===== src/rtl/toss_pkg.sv =====
// rtl/toss_pkg.sv - shared types and sizing for the toss game controller
// Holds the FSM state encoding and the default sizes used by
// toss_game_ctrl and streak_cnt.
package toss_pkg;

   localparam int TOSS_MAX_PLAYERS = 4;
   localparam int TOSS_STREAK_W    = 3;
   localparam int TOSS_ROUND_W     = 8;

   typedef enum logic [1:0] {
      ST_IDLE = 2'd0,
      ST_PLAY = 2'd1,
      ST_DONE = 2'd2
   } state_t;

endpackage


===== src/rtl/streak_cnt.sv =====
// rtl/streak_cnt.sv - saturating per-player streak counter
// Ports:
//   clk, rst_n : clock, asynchronous active-low reset
//   inc        : add one, holding at the all-ones value
//   clr        : clear to zero (wins over inc)
//   cnt        : current streak
module streak_cnt #(
   parameter int W = 3
) (
   input  logic         clk,
   input  logic         rst_n,
   input  logic         inc,
   input  logic         clr,
   output logic [W-1:0] cnt
);

   always_ff @(posedge clk or negedge rst_n) begin
      if (!rst_n) begin
         cnt <= '0;
      end else if (clr) begin
         cnt <= '0;
      end else if (inc && (cnt != {W{1'b1}})) begin
         cnt <= cnt + W'(1);
      end
   end

endmodule


===== src/rtl/toss_game_ctrl.sv =====
// rtl/toss_game_ctrl.sv - coin toss streak game controller
// Players toss in turn; the first to reach cfg_target consecutive heads wins.
// Ports:
//   clk, rst_n               : clock, asynchronous active-low reset
//   start, abort             : begin a game (IDLE only) / end it without a winner
//   cfg_players, cfg_target  : players-1 and heads needed, latched on start
//   toss_valid, toss         : toss handshake and result (1 = head)
//   toss_ready               : a toss is accepted this cycle
//   busy                     : game in progress
//   cur_player, cur_streak   : next player to toss and that player's streak
//   round_cnt                : completed full rounds, saturating
//   win_valid, winner        : one-cycle win pulse and held winner index
module toss_game_ctrl
   import toss_pkg::*;
#(
   parameter int MAX_PLAYERS = TOSS_MAX_PLAYERS,
   parameter int STREAK_W    = TOSS_STREAK_W
) (
   input  logic                    clk,
   input  logic                    rst_n,
   input  logic                    start,
   input  logic                    abort,
   input  logic [1:0]              cfg_players,
   input  logic [STREAK_W-1:0]     cfg_target,
   input  logic                    toss_valid,
   input  logic                    toss,
   output logic                    toss_ready,
   output logic                    busy,
   output logic [1:0]              cur_player,
   output logic [STREAK_W-1:0]     cur_streak,
   output logic [TOSS_ROUND_W-1:0] round_cnt,
   output logic                    win_valid,
   output logic [1:0]              winner
);

   state_t                 state;
   logic [1:0]             players_q;
   logic [STREAK_W-1:0]    target_q;
   logic [STREAK_W-1:0]    streak [MAX_PLAYERS];
   logic [MAX_PLAYERS-1:0] inc;
   logic [MAX_PLAYERS-1:0] clr;
   logic                   accept;
   logic [STREAK_W-1:0]    head_next;
   logic                   win;

   for (genvar i = 0; i < MAX_PLAYERS; i++) begin : g_streak
      streak_cnt #(.W(STREAK_W)) u_streak (
         .clk   (clk),
         .rst_n (rst_n),
         .inc   (inc[i]),
         .clr   (clr[i]),
         .cnt   (streak[i])
      );
   end

   assign toss_ready = (state == ST_PLAY) && !abort;
   assign busy       = (state == ST_PLAY);
   assign win_valid  = (state == ST_DONE);
   assign accept     = toss_valid && toss_ready;
   assign cur_streak = streak[cur_player];

   // The win compare must see the value the counter is about to take,
   // including saturation, so the same head that completes the streak wins.
   assign head_next = (cur_streak == {STREAK_W{1'b1}}) ? cur_streak
                                                      : cur_streak + STREAK_W'(1);
   assign win       = accept && toss && (head_next == target_q);

   always_comb begin
      inc = '0;
      clr = '0;
      if ((state == ST_IDLE) && start) begin
         clr = '1;
      end else if (accept) begin
         if (toss) inc[cur_player] = 1'b1;
         else      clr[cur_player] = 1'b1;
      end
   end

   always_ff @(posedge clk or negedge rst_n) begin
      if (!rst_n) begin
         state      <= ST_IDLE;
         players_q  <= '0;
         target_q   <= STREAK_W'(1);
         cur_player <= '0;
         round_cnt  <= '0;
         winner     <= '0;
      end else begin
         case (state)
            ST_IDLE: begin
               if (start) begin
                  players_q  <= cfg_players;
                  // A target of zero would never match a post-head streak.
                  target_q   <= (cfg_target == '0) ? STREAK_W'(1) : cfg_target;
                  cur_player <= '0;
                  round_cnt  <= '0;
                  state      <= ST_PLAY;
               end
            end
            ST_PLAY: begin
               if (abort) begin
                  state <= ST_IDLE;
               end else if (accept) begin
                  if (win) begin
                     winner <= cur_player;
                     state  <= ST_DONE;
                  end else if (cur_player == players_q) begin
                     cur_player <= '0;
                     if (round_cnt != {TOSS_ROUND_W{1'b1}})
                        round_cnt <= round_cnt + TOSS_ROUND_W'(1);
                  end else begin
                     cur_player <= cur_player + 2'd1;
                  end
               end
            end
            ST_DONE: state <= ST_IDLE;
            default: state <= ST_IDLE;
         endcase
      end
   end

endmodule


===== config.mk =====
export PLATFORM = ihp-sg13g2
export DESIGN_NAME = toss_game_ctrl
export DESIGN_NICKNAME = d
export VERILOG_FILES = /design/src/rtl/toss_pkg.sv /design/src/rtl/streak_cnt.sv /design/src/rtl/toss_game_ctrl.sv
export SDC_FILE = /design/constraint.sdc
export NUM_CORES = 1
export LEC_CHECK = 0
export BUFFER_PORTS_ARGS = -buffer_cell sg13g2_buf_2
export CORE_MARGIN = 25
export CORE_UTILIZATION = 56
export DETAILED_ROUTE_END_ITERATION = 10
export PLACE_DENSITY = 0.9
export SYNTH_ARGS = -nofsm -noshare
export SYNTH_HDL_FRONTEND = slang
export SYNTH_SLANG_ARGS = --single-unit

===== constraint.sdc =====
create_clock -name clk -period 1.85 [get_ports clk]
set_clock_uncertainty 0.15 [all_clocks]
set_input_delay 0.185 -clock clk [delete_from_list [all_inputs] [get_ports clk]]
set_output_delay 0.185 -clock clk [all_outputs]
set_load 0.005 [all_outputs]

# Yosys cells after proc, flatten, opt, wreduce, memory -nomap -nowiden
# Index checks and enable logic that the tools add are counted.
op_classes:
  add_sub_neg: 7
  order_cmp: 3
  eq_ne: 18
  muxes: 39
  bitwise: 2
  n_reduce_logical: 23
ops:
  columns: ["operator", "count"]
  rows:
  - ["8-bit 2-to-1 mux", 6]
  - ["3-bit 2-to-1 mux", 12]
  - ["4-bit 2-to-1 mux", 6]
  - ["2-bit 2-to-1 mux", 9]
  - ["8-bit one-hot mux with 2 select lines", 1]
  - ["3-bit by 1-bit adder with 3-bit output, second input constant", 5]
  - ["3-bit != test, second input constant", 4]
  - ["1-bit logical AND", 10]
  - ["2-bit nonzero test", 5]
  - ["8-bit by 1-bit adder with 8-bit output, second input constant", 1]
  - ["8-bit != test, second input constant", 1]
  - ["2-bit one-hot mux with 2 select lines", 2]
  - ["7-bit AND reduction", 1]
  - ["3-bit binary-select mux with 2-bit select", 1]
  - ["2-bit by 1-bit != test with 1-bit output, second input constant", 3]
  - ["2-bit != test, second input constant", 3]
  - ["3-bit by 2-bit != test with 1-bit output, second input constant", 2]
  - ["5-bit AND reduction", 1]
  - ["4-bit AND reduction", 1]
  - ["3-bit equality test", 1]
  - ["3-bit equality test, second input constant", 1]
  - ["3-bit greater-or-equal comparator, second input constant", 1]
  - ["3-bit zero test", 1]
  - ["2-bit by 3-bit < comparator with 1-bit output, second input constant", 1]
  - ["other kinds (13)", 13]
totals:
  regBits: 31
  in_bits: 11
  out_inout_bits: 18
  elab_cells: 102

# Depth between registers and ports, before layout
# Gate-level depths: netlist (run 1).
depth:
  depth_word: 12
  ltp_mapped: 8
  mapped_depth_nobuf: 8

# By module
# Synthesis (run 1) repeated with hierarchy kept, for this count alone.
hier_totals:
  hier_cells: 184
  hier_area_um2: 3124.4
by_module_without_submodules:
  columns: ["mod", "instances", "cells_per_inst", "area_each_um2", "seq_area_each_um2"]
  rows:
  - ["toss_game_ctrl", 1, 128, 2092.0, 930.8]
  - ["streak_cnt at g_streak[1].u_streak ...", 3, 14, 259.5, 147.0]
  - ["streak_cnt at g_streak[0].u_streak", 1, 14, 254.0, 147.0]

# Worst setup path before layout (run 1)
# No wires, ideal clock.
synth_path:
  path_type: "flip-flop to flip-flop"
  from: "reg cur_player[1]"
  to: "reg cur_player[0]"
  setup_time_ns: 0.123
  t_arrival_ns: 1.344
  t_required_ns: 1.577
  slack_ns: 0.233
  path_stages_with_launch: 8
  path_buffers: 1
  period_less_slack_ns: 1.617
  cell_sequence: "dfrbpq_1 > buf_16 > mux4_1 > nand2b_1 > mux2_1 > xor2_1 > o21ai_1 > mux2_2"
synth_between:
  elab_chain_len: 10
  elab_cells_between_ends: 17
  classes_between: "add/sub: 1; eq/ne: 4; mux: 9; bitwise: 1; reduce/logical: 2"
synth_lines:
  columns: ["item", "line", "text"]
  rows:
  - ["start: declaration", "toss_game_ctrl.sv:29", "output logic [1:0] cur_player,"]
  - ["start signal: assignment", "toss_game_ctrl.sv:111", "cur_player <= cur_player + 2'd1;"]
  - ["2-bit inverter with 3-bit output (implied by the code) (*)", "toss_game_ctrl.sv:60", "assign cur_streak = streak[cur_player];"]
  - ["3-bit binary-select mux with 2-bit select (*)", "toss_game_ctrl.sv:60", null]
  - ["3-bit 2-to-1 mux (implied by the code) (*) (2 in series)", "toss_game_ctrl.sv:60", null]
  - ["net cur_streak[2]", "toss_game_ctrl.sv:30", "output logic [STREAK_W-1:0] cur_streak,"]
  - ["3-bit by 1-bit adder with 3-bit output / 3-bit equality test (equally long branches)", "toss_game_ctrl.sv:65, toss_game_ctrl.sv:64", null]
  - ["3-bit 2-to-1 mux (*)", "toss_game_ctrl.sv:64", "assign head_next = (cur_streak == {STREAK_W{1'b1}}) ? cur_streak"]
  - ["3-bit equality test (*)", "toss_game_ctrl.sv:66", "assign win = accept && toss && (head_next == target_q);"]
  - ["1-bit logical AND (*)", "toss_game_ctrl.sv:66", null]
  - ["2-bit != test (no line) (*)", null, null]
  - ["5-bit AND reduction (no line) (*)", null, null]
# Mark *: on every way through the listed nets, which the timed path passes. The rest lies on a longest branch. The select of a mux whose other input is x is not followed.
# A chain may end at the register's enable or synchronous reset.

# Worst setup path after layout (run 1)
layout_path:
  from: "reg cur_player[1]"
  to: "reg round_cnt[2]"
layout_between:
  elab_chain_len: 10
  elab_cells_between_ends: 13
  classes_between: "add/sub: 1; eq/ne: 5; mux: 4; bitwise: 1; reduce/logical: 2"
layout_lines:
  columns: ["item", "line", "text"]
  rows:
  - ["2-bit inverter with 3-bit output (implied by the code)", "toss_game_ctrl.sv:60", null]
  - ["3-bit binary-select mux with 2-bit select", "toss_game_ctrl.sv:60", null]
  - ["3-bit 2-to-1 mux (implied by the code) (2 in series)", "toss_game_ctrl.sv:60", null]
  - ["3-bit by 1-bit adder with 3-bit output / 3-bit equality test (equally long branches)", "toss_game_ctrl.sv:65, toss_game_ctrl.sv:64", null]
  - ["3-bit 2-to-1 mux", "toss_game_ctrl.sv:64", null]
  - ["3-bit equality test", "toss_game_ctrl.sv:66", null]
  - ["1-bit logical AND", "toss_game_ctrl.sv:66", null]
  - ["2-bit != test (no line)", null, null]
  - ["7-bit AND reduction (no line) (*)", null, null]
  - ["end signal: assignment", "toss_game_ctrl.sv:109", "round_cnt <= round_cnt + TOSS_ROUND_W'(1);"]
  - ["end: declaration", "toss_game_ctrl.sv:31", "output logic [TOSS_ROUND_W-1:0] round_cnt,"]
# Every way passes the cells marked *; elsewhere a longest branch is shown, timed or not. The select of a mux whose other input is x is not followed.

==> out/metrics.yaml, run 1 <==
status: "complete, no violations"
drtIter0Drc: 132
n_fill_cell: 267
cp.required_ns: 1.78
post_route_cells_drive_above_1_share_pct: 20.4
worstHoldStart: "cfg_target[0]"
syn-cell-area_sq_um: 3070
die_h_microns: 124
fin_crit_sh_pct: 92.3
ys_ff_latch: 31
ant_nets: 0
vias: 1407
firstDrtPassIters: 4
grt_pass1_vias: 1375
cts_tree: "built"
wire_per_inst_microns: 24.3
path_clk_slew_ns: 0.04
routabilityCongestion: 0.498
startpoint: "cur_player[1]"
clk_latency_ns: 0.22
drc_errors: 0
cts.sinks: 31
die-width_microns: 124
p_leak_nw: 128
gr-usage-all-layers_pct: 5.04
nNetsFinal: 238
cts_max_level: 3
synthTopCellsByArea: "dfrbpq_1 49%, a21oi_1 4.7%, mux2_1 4.1%, o21ai_1 3.8%, mux4_1 3.7%"
cp_data_arrival_time_ns: 1.64
yosys_warnings: 1
power_density_nw_per_um2: 570
num_rows: 19
max_cap_violations: 0
hold_violations: 0
end_kind: "register"
r2r-start: "cur_player[1]"
fin_crit_ns: 1.71
rsz0062_at_grt: "false"
worst-path-max-fanout: 5
cts_root_buf: "buf_4"
synth_top_area_cell: "dfrbpq_1"
crit_type: "register to register"
synth_fp_nets: 190
wl_microns: 5500
vias_per_cell: 6.23
setup_viol: 0
n_antenna_cell: 0
min_path_type: "input pin to register"
multiInputGateArea_sq_um: 1420
peakVddDrop_mv: 6.76
grt_max_degree: 9
yosysTopAreaCellShare_pct: 49.4
cts_made_buffers: 9
finalNonFillerCells: 226
fin_setup_tns_ns: 0
antenna_found_initial: 0
synth_cells: 179
avgSynthCellArea_sq_um: 17.2
cts_hold_buf: 0
fmax_ghz: 0.586
coreArea_sq_um: 5270
gr-total-overflow: 0
synthTopCellsByCount: "31 x dfrbpq_1, 16 x a21oi_1, 14 x inv_1"
place_inst: 213
dieArea_sq_um: 15400
dpl.hpwl_microns: 4420
taps: 0
synthFlopType: "dfrbpq_1"
area_delta_synth_final_pct: 13.7
grt_pass1_wl_microns: 8600
regArea_sq_um: 1520
ys_types: 31
startpoint_type: "register"
drv_fanout: 0
cts_buffer_depth: 2
final-max-slew-violation-count: 0
io-pin-count: 29
io_buffers: 28
worstMarginPinSlew_ns: 0.253
start_util_pct: 58.3
synth_seq_area_share_pct: 49.4
slew_headroom_pct: 89.9
yosysMostFrequentCell: "dfrbpq_1"
worst max-delay path, stage by stage (launching register included):
cell,delay (ns)
dfrbpq_1,0.26
mux4_1,0.31
nand2b_1,0.12
mux2_1,0.13
xor2_1,0.13
o21ai_1,0.25
nor2_2,0.12
a22oi_1,0.10
registers in the layout, indices dropped and copies added, names as in the netlist:
| signal | flops |
|---|---|
| g_streak.u_streak.cnt | 12 |
| round_cnt | 8 |
| target_q | 3 |
| cur_player | 2 |
| players_q | 2 |
| state | 2 |
| winner | 2 |
metrics by stage:
| stage | worst slack [ns] | power (mW) | hold slack, ns | instance area [sq um] | utilization (%) |
|---|---|---|---|---|---|
| final | 0.143 | 1.99 | 0.0121 | 3490 | 66.3 |
| after global routing | 0.0331 | 2.09 | 0.000477 | 3490 | 66.3 |
| after CTS | 0.121 | 1.99 | 0.00754 | 3470 | 65.8 |
| after detailed placement | 0.129 | 1.67 | 0.153 | 3330 | 63.2 |
| after global placement | 0.197 | 1.65 | 0.150 | 3330 | 63.2 |
| after floorplan | 0.233 | 1.52 | 0.129 | 3070 | - |
report_power, final:
| group | switching (mW) | total, mW | internal (mW) |
|---|---|---|---|
| registers | 0.0971 | 1.19 | 1.09 |
| clock network | 0.147 | 0.326 | 0.179 |
| logic | 0.224 | 0.476 | 0.252 |
| total | 0.469 | 1.99 | 1.52 |
metal layers:
| metal | routed length, microns | track usage [%] |
|---|---|---|
| Metal4 | 151 | 0 |
| Metal3 | 2280 | 7.50 |
| Metal2 | 3070 | 13.3 |
| Metal5 | 0 | 0 |
area by class of cell:
cell class	count	area share [%]
clock inverter	1	0.156
sequential	31	43.5
timing repair buffer	40	9.92
multi-input combinational	131	40.6
inverter	14	2.18
clock buffer	9	3.74
final timing paths:
path	cells after the start	slack (ns)	end
max in group asynchronous	3	1.08	round_cnt[1]
setup reg to reg	7	0.14	round_cnt[2]
hold / removal	3	0.01	target_q[0]
hold reg to reg	2	0.17	g_streak[2].u_streak.cnt[2]
setup / recovery	7	0.14	round_cnt[2]
min in group asynchronous	1	0.03	target_q[2]
cells in the final DEF (no fill, tap or decap):
cell type,instances
buf_4,9
nor2_2,2
nor3_1,10
xor2_1,3
and2_1,8
nor2_1,13
nand2b_2,1
a22oi_1,6
mux2_1,7
dfrbpq_1,31
buf_2,31
a21oi_1,16
o21ai_1,13
buf_1,9
nor3_2,1
inv_1,15
and4_1,1
nand2b_1,5
nor4_1,1
nand3_1,7
or2_1,5
nand3b_1,2
mux2_2,2
xnor2_1,1
or4_1,2
nand2_1,10
a21o_1,4
mux4_1,3
nor2b_1,5
nand4_1,1
and3_1,2
logic make-up (layout without fill, tap and decap cells):
logic type / Yosys count / count (layout) / synth area share (%)
xor gates and xnor gates: 4 / 4 / 1.89
AOI/OAI and AO/OA: 39 / 39 / 12.3
buffers and inverters: 17 / 64 / 4.49
DFF: 31 / 31 / 49.4
muxes: 12 / 12 / 9.15
and+or+nand+nor: 76 / 76 / 22.7
what timing repair did:
| action | in CTS | in global routing |
|---|---|---|
| setup buffers | 0 | 3 |
| setup endpoints to repair | 0 | 2 |
| gates resized for setup | 0 | 1 |
Note: power is estimated with default switching activity, not from simulation.
==> run 2, diff against run 1 <==
--- a/config.mk
+++ b/config.mk
@@ -9,7 +9,7 @@
 export CORE_MARGIN = 25
 export CORE_UTILIZATION = 56
 export DETAILED_ROUTE_END_ITERATION = 10
-export PLACE_DENSITY = 0.9
+export PLACE_DENSITY = 0.81
 export SYNTH_ARGS = -nofsm -noshare
 export SYNTH_HDL_FRONTEND = slang
 export SYNTH_SLANG_ARGS = --single-unit
==> run 2 against run 1 <==
  * Sequential share of layout area shrank 0.13 points
  * Combinational power is essentially flat
  * Utilization grew 0.28 points
  * Design area grew 0.42%
  * Die area is the same
  * First-iteration DRC count grew 20%
  * Hold slack gained 0.0063 ns
  * Clock power grew 2%
  * Critical path type unchanged
  * Largest cell class unchanged
  * Largest power group unchanged
  * Highest routed layer unchanged
==> out/metrics.yaml, run 2 (synthesized netlist as in run 1, its figures left out) <==
ant_nets: 0  # unchanged
power_density_nw_per_um2: 572  # was 570 nW/um^2
cp_data_arrival_time_ns: 1.68  # was 1.64 ns
reg.largest.list: "g_streak.u_streak.cnt x12, round_cnt x8, target_q x3"  # unchanged
worstMarginPinSlew_ns: 0.263  # was 0.253 ns
num_rows: 19  # unchanged
die_h_microns: 124  # unchanged
end_kind: "register"  # unchanged
n_fill_cell: 261  # was 267
gr-usage-all-layers_pct: 5.67  # was 5.04%
fin_hold_ws_ns: 0.0183  # was 0.0121 ns
drtIter0Drc: 159  # was 132
startpoint_type: "register"  # unchanged
worstPathBufferInverterCount: 0  # unchanged
routabilityCongestion: 0.505  # was 0.498
worst-r2r-setup-slack_ns: 0.1  # was 0.14 ns
cts_buffer_depth: 2  # unchanged
cts.sinks: 31  # unchanged
gr-total-overflow: 0  # unchanged
mostFrequentLayoutCell: "dfrbpq_1"
path_delay_family: "multiplexers"  # unchanged
vias_per_cell: 6.54  # was 6.23
power.share.switching_pct: 24.0  # was 23.5%
cp_slowest_stage_delay_ns: 0.36  # was 0.31 ns
fmax_ghz: 0.571  # was 0.586 GHz
max_cap_violations: 0  # unchanged
p_int_mw: 1.53  # was 1.52 mW
worst-path-max-fanout: 8  # was 5
p_seq_share_pct: 59.7  # about the same
post_route_cells_drive_above_1_share_pct: 19.5  # was 20.4%
crit_type: "register to register"  # unchanged
cts_max_level: 3  # unchanged
clk_latency_ns: 0.22  # about the same
final_cell_mix: "30 x dfrbpq_1, 28 x buf_2, 16 x a21oi_1"  # was 31 x dfrbpq_1, 31 x buf_2, 16 x a21oi_1
fin_crit_ns: 1.75  # was 1.71 ns
die-width_microns: 124  # unchanged
hold_violations: 0  # unchanged
firstDrtPassIters: 4  # unchanged
final-max-slew-violation-count: 0  # unchanged
dieArea_sq_um: 15400  # unchanged
start_util_pct: 58.3  # unchanged
path_cells: "mux4_1 > nand2b_1 > mux2_1 > xor2_1 > o21ai_1 > nor2_2 > a22oi_1"  # unchanged
grt_pass1_vias: 1408  # was 1375
pwr-share-clk_pct: 16.5  # was 16.4%
grt_max_degree: 9  # unchanged
antenna_found_initial: 0  # unchanged
p_leak_nw: 128  # about the same
peakVddDrop_mv: 4.79  # was 6.76 mV
status: "complete, no violations"  # unchanged
nNetsFinal: 238  # unchanged
p_switching_uw: 482  # was 469 uW
wl_metal3_microns: 2470  # was 2280 microns
drc_errors: 0  # unchanged
taps: 0  # unchanged
cp_slowest_cell: "mux4_1"  # unchanged
grt_pass1_wl_microns: 9580  # was 8600 microns
drv_fanout: 0  # unchanged
p_total_mw: 2.01  # was 1.99 mW
setup_viol: 0  # unchanged
drt-metal2-wl_microns: 3330  # was 3070 microns
cts_tree: "built"  # unchanged
io-pin-count: 29  # unchanged
min_path_type: "input pin to register"  # unchanged
cts_root_buf: "buf_4"  # unchanged
combPwrFrac_pct: 23.8  # was 23.9%
wl_metal4_microns: 262  # was 151 microns
largest-register: "g_streak.u_streak.cnt"  # unchanged
cp.required_ns: 1.78  # about the same
wl_microns: 6060  # was 5500 microns
fin_setup_tns_ns: 0  # unchanged
io_buffers: 28  # unchanged
path_clk_slew_ns: 0.04  # about the same
cts_made_buffers: 9  # unchanged
area_delta_synth_final_pct: 14.2  # was 13.7%
wire_per_inst_microns: 26.8  # was 24.3 microns
n_antenna_cell: 0  # unchanged
rsz0062_at_grt: "false"  # unchanged
largest_reg_flops: 12  # unchanged
slew_headroom_pct: 89.5  # was 89.9%
vias: 1478  # was 1407
dpl.hpwl_microns: 4870  # was 4420 microns
coreArea_sq_um: 5270  # unchanged
fin_crit_sh_pct: 94.7  # was 92.3%
## run 2: changes by cell type in the layout (fill, tap and decap cells not counted)
cell	change
buf_1	+1
buf_2	-3
dfrbpq_1	-1
dfrbpq_2	+1
dlygate4sd3_1	+2
## run 2: metrics by stage
stage | util, % | cells | instance area [sq um] | setup slack (ns)
global placement | 63.3 | 214 | 3340 | 0.174
floorplan | - | 179 | 3070 | 0.233
global route | 66.5 | 226 | 3510 | 0.0150
finish | 66.5 | 226 | 3510 | 0.0988
detailed placement | 63.3 | 214 | 3340 | 0.0750
CTS | 65.9 | 224 | 3470 | 0.0592
## run 2: cell type report
| type | instances | area (sq um) | area share, % |
|---|---|---|---|
| Sequential cell | 31 | 1520 | 43.3 |
| Multi-Input combinational cell | 131 | 1420 | 40.4 |
| Timing Repair Buffer | 40 | 359 | 10.2 |
| Clock buffer | 9 | 131 | 3.72 |
| Inverter | 14 | 76.2 | 2.17 |
| Clock inverter | 1 | 5.44 | 0.155 |
## run 2: final timing paths
check                                                 start                           to  cells after the start
worst max-delay path                          cur_player[0]                 round_cnt[3]                      7
worst min-delay path                          cfg_target[2]                  target_q[2]                      2
worst max register to register                cur_player[0]                 round_cnt[3]                      7
worst min register to register  g_streak[1].u_streak.cnt[2]  g_streak[1].u_streak.cnt[2]                      2
max in group asynchronous                             rst_n  g_streak[2].u_streak.cnt[1]                      2
min in group asynchronous                             rst_n  g_streak[0].u_streak.cnt[2]                      1
## run 2: timing repair
item                                    in CTS  in global routing
setup buffers                                0                  0
gates resized for setup                      0                  1
hold buffers                                 0                  2
endpoints found under the setup margin       0                  7
endpoints found under the hold margin        0                  2
## run 2: per-layer routing
layer	up-vias	track usage (%)	share of wire, %
Metal2	662	15.3	55
Metal1	750	-	-
Metal4	0	0.119	4.3
Metal5	-	0	0
Metal3	66	8.10	41
## run 2: power groups by stage
stage                     registers (mW)  logic (mW)  clock network [mW]
after floorplan                     1.17       0.353                   0
after global placement              1.20       0.461                   0
after detailed placement            1.21       0.477                   0
after CTS                           1.20       0.480               0.341
after global routing                1.22       0.529               0.371
final                               1.20       0.478               0.331
==> run 3, diff against run 2 <==
--- a/config.mk
+++ b/config.mk
@@ -7,9 +7,9 @@
 export LEC_CHECK = 0
 export BUFFER_PORTS_ARGS = -buffer_cell sg13g2_buf_2
 export CORE_MARGIN = 25
-export CORE_UTILIZATION = 56
+export CORE_UTILIZATION = 50
 export DETAILED_ROUTE_END_ITERATION = 10
-export PLACE_DENSITY = 0.81
+export PLACE_DENSITY = 0.73
 export SYNTH_ARGS = -nofsm -noshare
 export SYNTH_HDL_FRONTEND = slang
 export SYNTH_SLANG_ARGS = --single-unit
==> run 3 against run 2 <==
  * Utilization shrank 6.5 points
  * Fmax grew 3.0%
  * Clock power is essentially flat
  * Total power grew 0.11%
  * Worst setup slack improved by 0.050 ns
  * Design area increased by 0.62%
  * Combinational power is 3% higher
  * Count of clock-buffer cells in the layout unchanged
==> out/metrics.yaml, run 3 (synthesized netlist as in run 1, its figures left out) <==
status: "complete, no violations"  # unchanged
path_cells: "mux4_1 > nand2b_1 > mux2_1 > xor2_1 > o21ai_1 > or2_1 > a22oi_1"  # was mux4_1 > nand2b_1 > mux2_1 > xor2_1 > o21ai_1 > nor2_2 > a22oi_1
antenna_found_initial: 0  # unchanged
io_buffers: 28  # unchanged
startpoint: "cur_player[1]"  # was cur_player[0]
cts_tree: "built"  # unchanged
vias: 1456  # was 1478
finalNonFillerCells: 228  # was 226
reg.largest.list: "g_streak.u_streak.cnt x12, round_cnt x8, target_q x3"  # unchanged
use_metal3_pct: 8.19  # was 8.10%
wl_microns: 6240  # was 6060 microns
startpoint_type: "register"  # unchanged
multiInputGateArea_sq_um: 1420  # unchanged
drc_errors: 0  # unchanged
peakVddDrop_mv: 3.42  # was 4.79 mV
slew_headroom_pct: 89.0  # was 89.5%
crit_type: "register to register"  # unchanged
final_cell_mix: "31 x dfrbpq_1, 28 x buf_2, 16 x a21oi_1"  # was 30 x dfrbpq_1, 28 x buf_2, 16 x a21oi_1
ctsResizeCount: 0  # unchanged
n_fill_cell: 300  # was 261
reg2reg_to: "round_cnt[4]"  # was round_cnt[3]
p_total_mw: 2.01  # about the same
rsz0062_at_grt: "false"  # unchanged
worst-r2r-setup-slack_ns: 0.15  # was 0.1 ns
stdcell_area_sq_um: 3530  # was 3510 sq um
coreArea_sq_um: 5880  # was 5270 sq um
clk_latency_ns: 0.22  # about the same
path_clk_slew_ns: 0.04  # about the same
start_util_pct: 52.3  # was 58.3%
min_path_type: "input pin to register"  # unchanged
num_rows: 20  # was 19
setup_viol: 0  # unchanged
worst-path-max-fanout: 5  # was 8
cp_data_arrival_time_ns: 1.64  # was 1.68 ns
p_leak_nw: 167  # was 128 nW
busiest_layer: "Metal2"  # unchanged
gr-usage-all-layers_pct: 5.61  # was 5.67%
die_h_microns: 128  # was 124 microns
cp_slowest_cell: "mux4_1"  # unchanged
area_delta_synth_final_pct: 14.9  # was 14.2%
place_inst: 213  # was 214
fin_crit_sh_pct: 91.9  # was 94.7%
fin_crit_ns: 1.70  # was 1.75 ns
drtIter0Drc: 74  # was 159
cts.sinks: 31  # unchanged
cts_root_buf: "buf_4"  # unchanged
cts_made_buffers: 9  # unchanged
largest-register: "g_streak.u_streak.cnt"  # unchanged
cts_max_level: 3  # unchanged
worst-r2r-cell-count: 7  # unchanged
nNetsFinal: 240  # was 238
mostFrequentLayoutCell: "dfrbpq_1"  # unchanged
grt_pass1_wl_microns: 9850  # was 9580 microns
ant_nets: 0  # unchanged
post_route_cells_drive_above_1_share_pct: 18.9  # was 19.5%
wire_per_inst_microns: 27.4  # was 26.8 microns
hold_violations: 0  # unchanged
end_kind: "register"  # unchanged
dpl.hpwl_microns: 4940  # was 4870 microns
vias_per_cell: 6.39  # was 6.54
fmax_ghz: 0.588  # was 0.571 GHz
gr-total-overflow: 0  # unchanged
n_antenna_cell: 0  # unchanged
cts_buffer_depth: 2  # unchanged
r2r-start: "cur_player[1]"  # was cur_player[0]
cp.required_ns: 1.79  # was 1.78 ns
critPathCapture: "round_cnt[4]"  # was round_cnt[3]
grt_use_metal4_pct: 0.144  # was 0.119%
taps: 0  # unchanged
metal2_usage_pct: 14.9  # was 15.3%
cp_slowest_stage_delay_ns: 0.30  # was 0.36 ns
grt_pass1_vias: 1418  # was 1408
routabilityCongestion: 0.506  # was 0.505
regArea_sq_um: 1520  # about the same
firstDrtPassIters: 4  # unchanged
grt_max_degree: 9  # unchanged
worstMarginPinSlew_ns: 0.276  # was 0.263 ns
final-max-slew-violation-count: 0  # unchanged
power_density_nw_per_um2: 569  # was 572 nW/um^2
placed_area_sq_um: 3330  # was 3340 sq um
largest_reg_flops: 12  # unchanged
die-width_microns: 128  # was 124 microns
dieArea_sq_um: 16500  # was 15400 sq um
max_cap_violations: 0  # unchanged
fin_setup_tns_ns: 0  # unchanged
drv_fanout: 0  # unchanged
io-pin-count: 29  # unchanged
==> run 3: routing by layer <==
layer   vias to the layer above  wire length, microns
Metal1                      751                     -
Metal3                       44                  2650
Metal5                        -                     0
Metal4                        0                   223
Metal2                      661                  3370
==> run 3: layout make-up <==
type                       count  share of cell area [%]
sequential                    31                    43.0
inverter                      14                    2.16
clock inverter                 1                   0.154
timing repair buffer          42                    10.8
multi-input combinational    131                    40.1
clock buffer                   9                    3.70
==> run 3: per-stage QoR <==
step	worst slack [ns]	hold slack [ns]	utilization [%]
2_1_floorplan	0.233	0.129	-
3_3_place_gp	0.223	0.140	56.7
3_5_place_dp	0.164	0.158	56.7
4_1_cts	0.160	0.00108	59.0
5_1_grt	0.0115	0.00541	60.1
6_report	0.149	0.0270	60.1
==> run 3: worst min path at each step <==
stage,start,end,slack [ns],cells past startpoint
6_report,cfg_target[2],target_q[2],0.03,2
2_1_floorplan,rst_n,cur_player[0],0.13,0
3_3_place_gp,round_cnt[7],round_cnt[7],0.14,2
4_1_cts,cfg_target[0],target_q[0],0.001,3
5_1_grt,cfg_target[2],target_q[2],0.005,2
3_5_place_dp,g_streak[3].u_streak.cnt[0],g_streak[3].u_streak.cnt[0],0.16,2
==> run 3: what timing repair did <==
action                                  CTS  global route
endpoints found under the hold margin     0             3
hold buffers                              0             3
endpoints found under the setup margin    0             2
setup buffers                             0             2
==> run 3: critical path, delay by kind of cell (launching register included) <==
family | cells | cell delay [ns]
AND/OR/NAND/NOR | 2 | 0.27
multiplexers | 2 | 0.43
flip-flops | 1 | 0.25
AO/OA/AOI/OAI | 2 | 0.33
XOR/XNOR | 1 | 0.14
==> run 3: where the power goes <==
group | switching [mW] | total (mW) | internal, mW
Combinational | 0.233 | 0.490 | 0.257
Sequential | 0.0991 | 1.19 | 1.09
Clock | 0.150 | 0.329 | 0.179
Total | 0.482 | 2.01 | 1.53
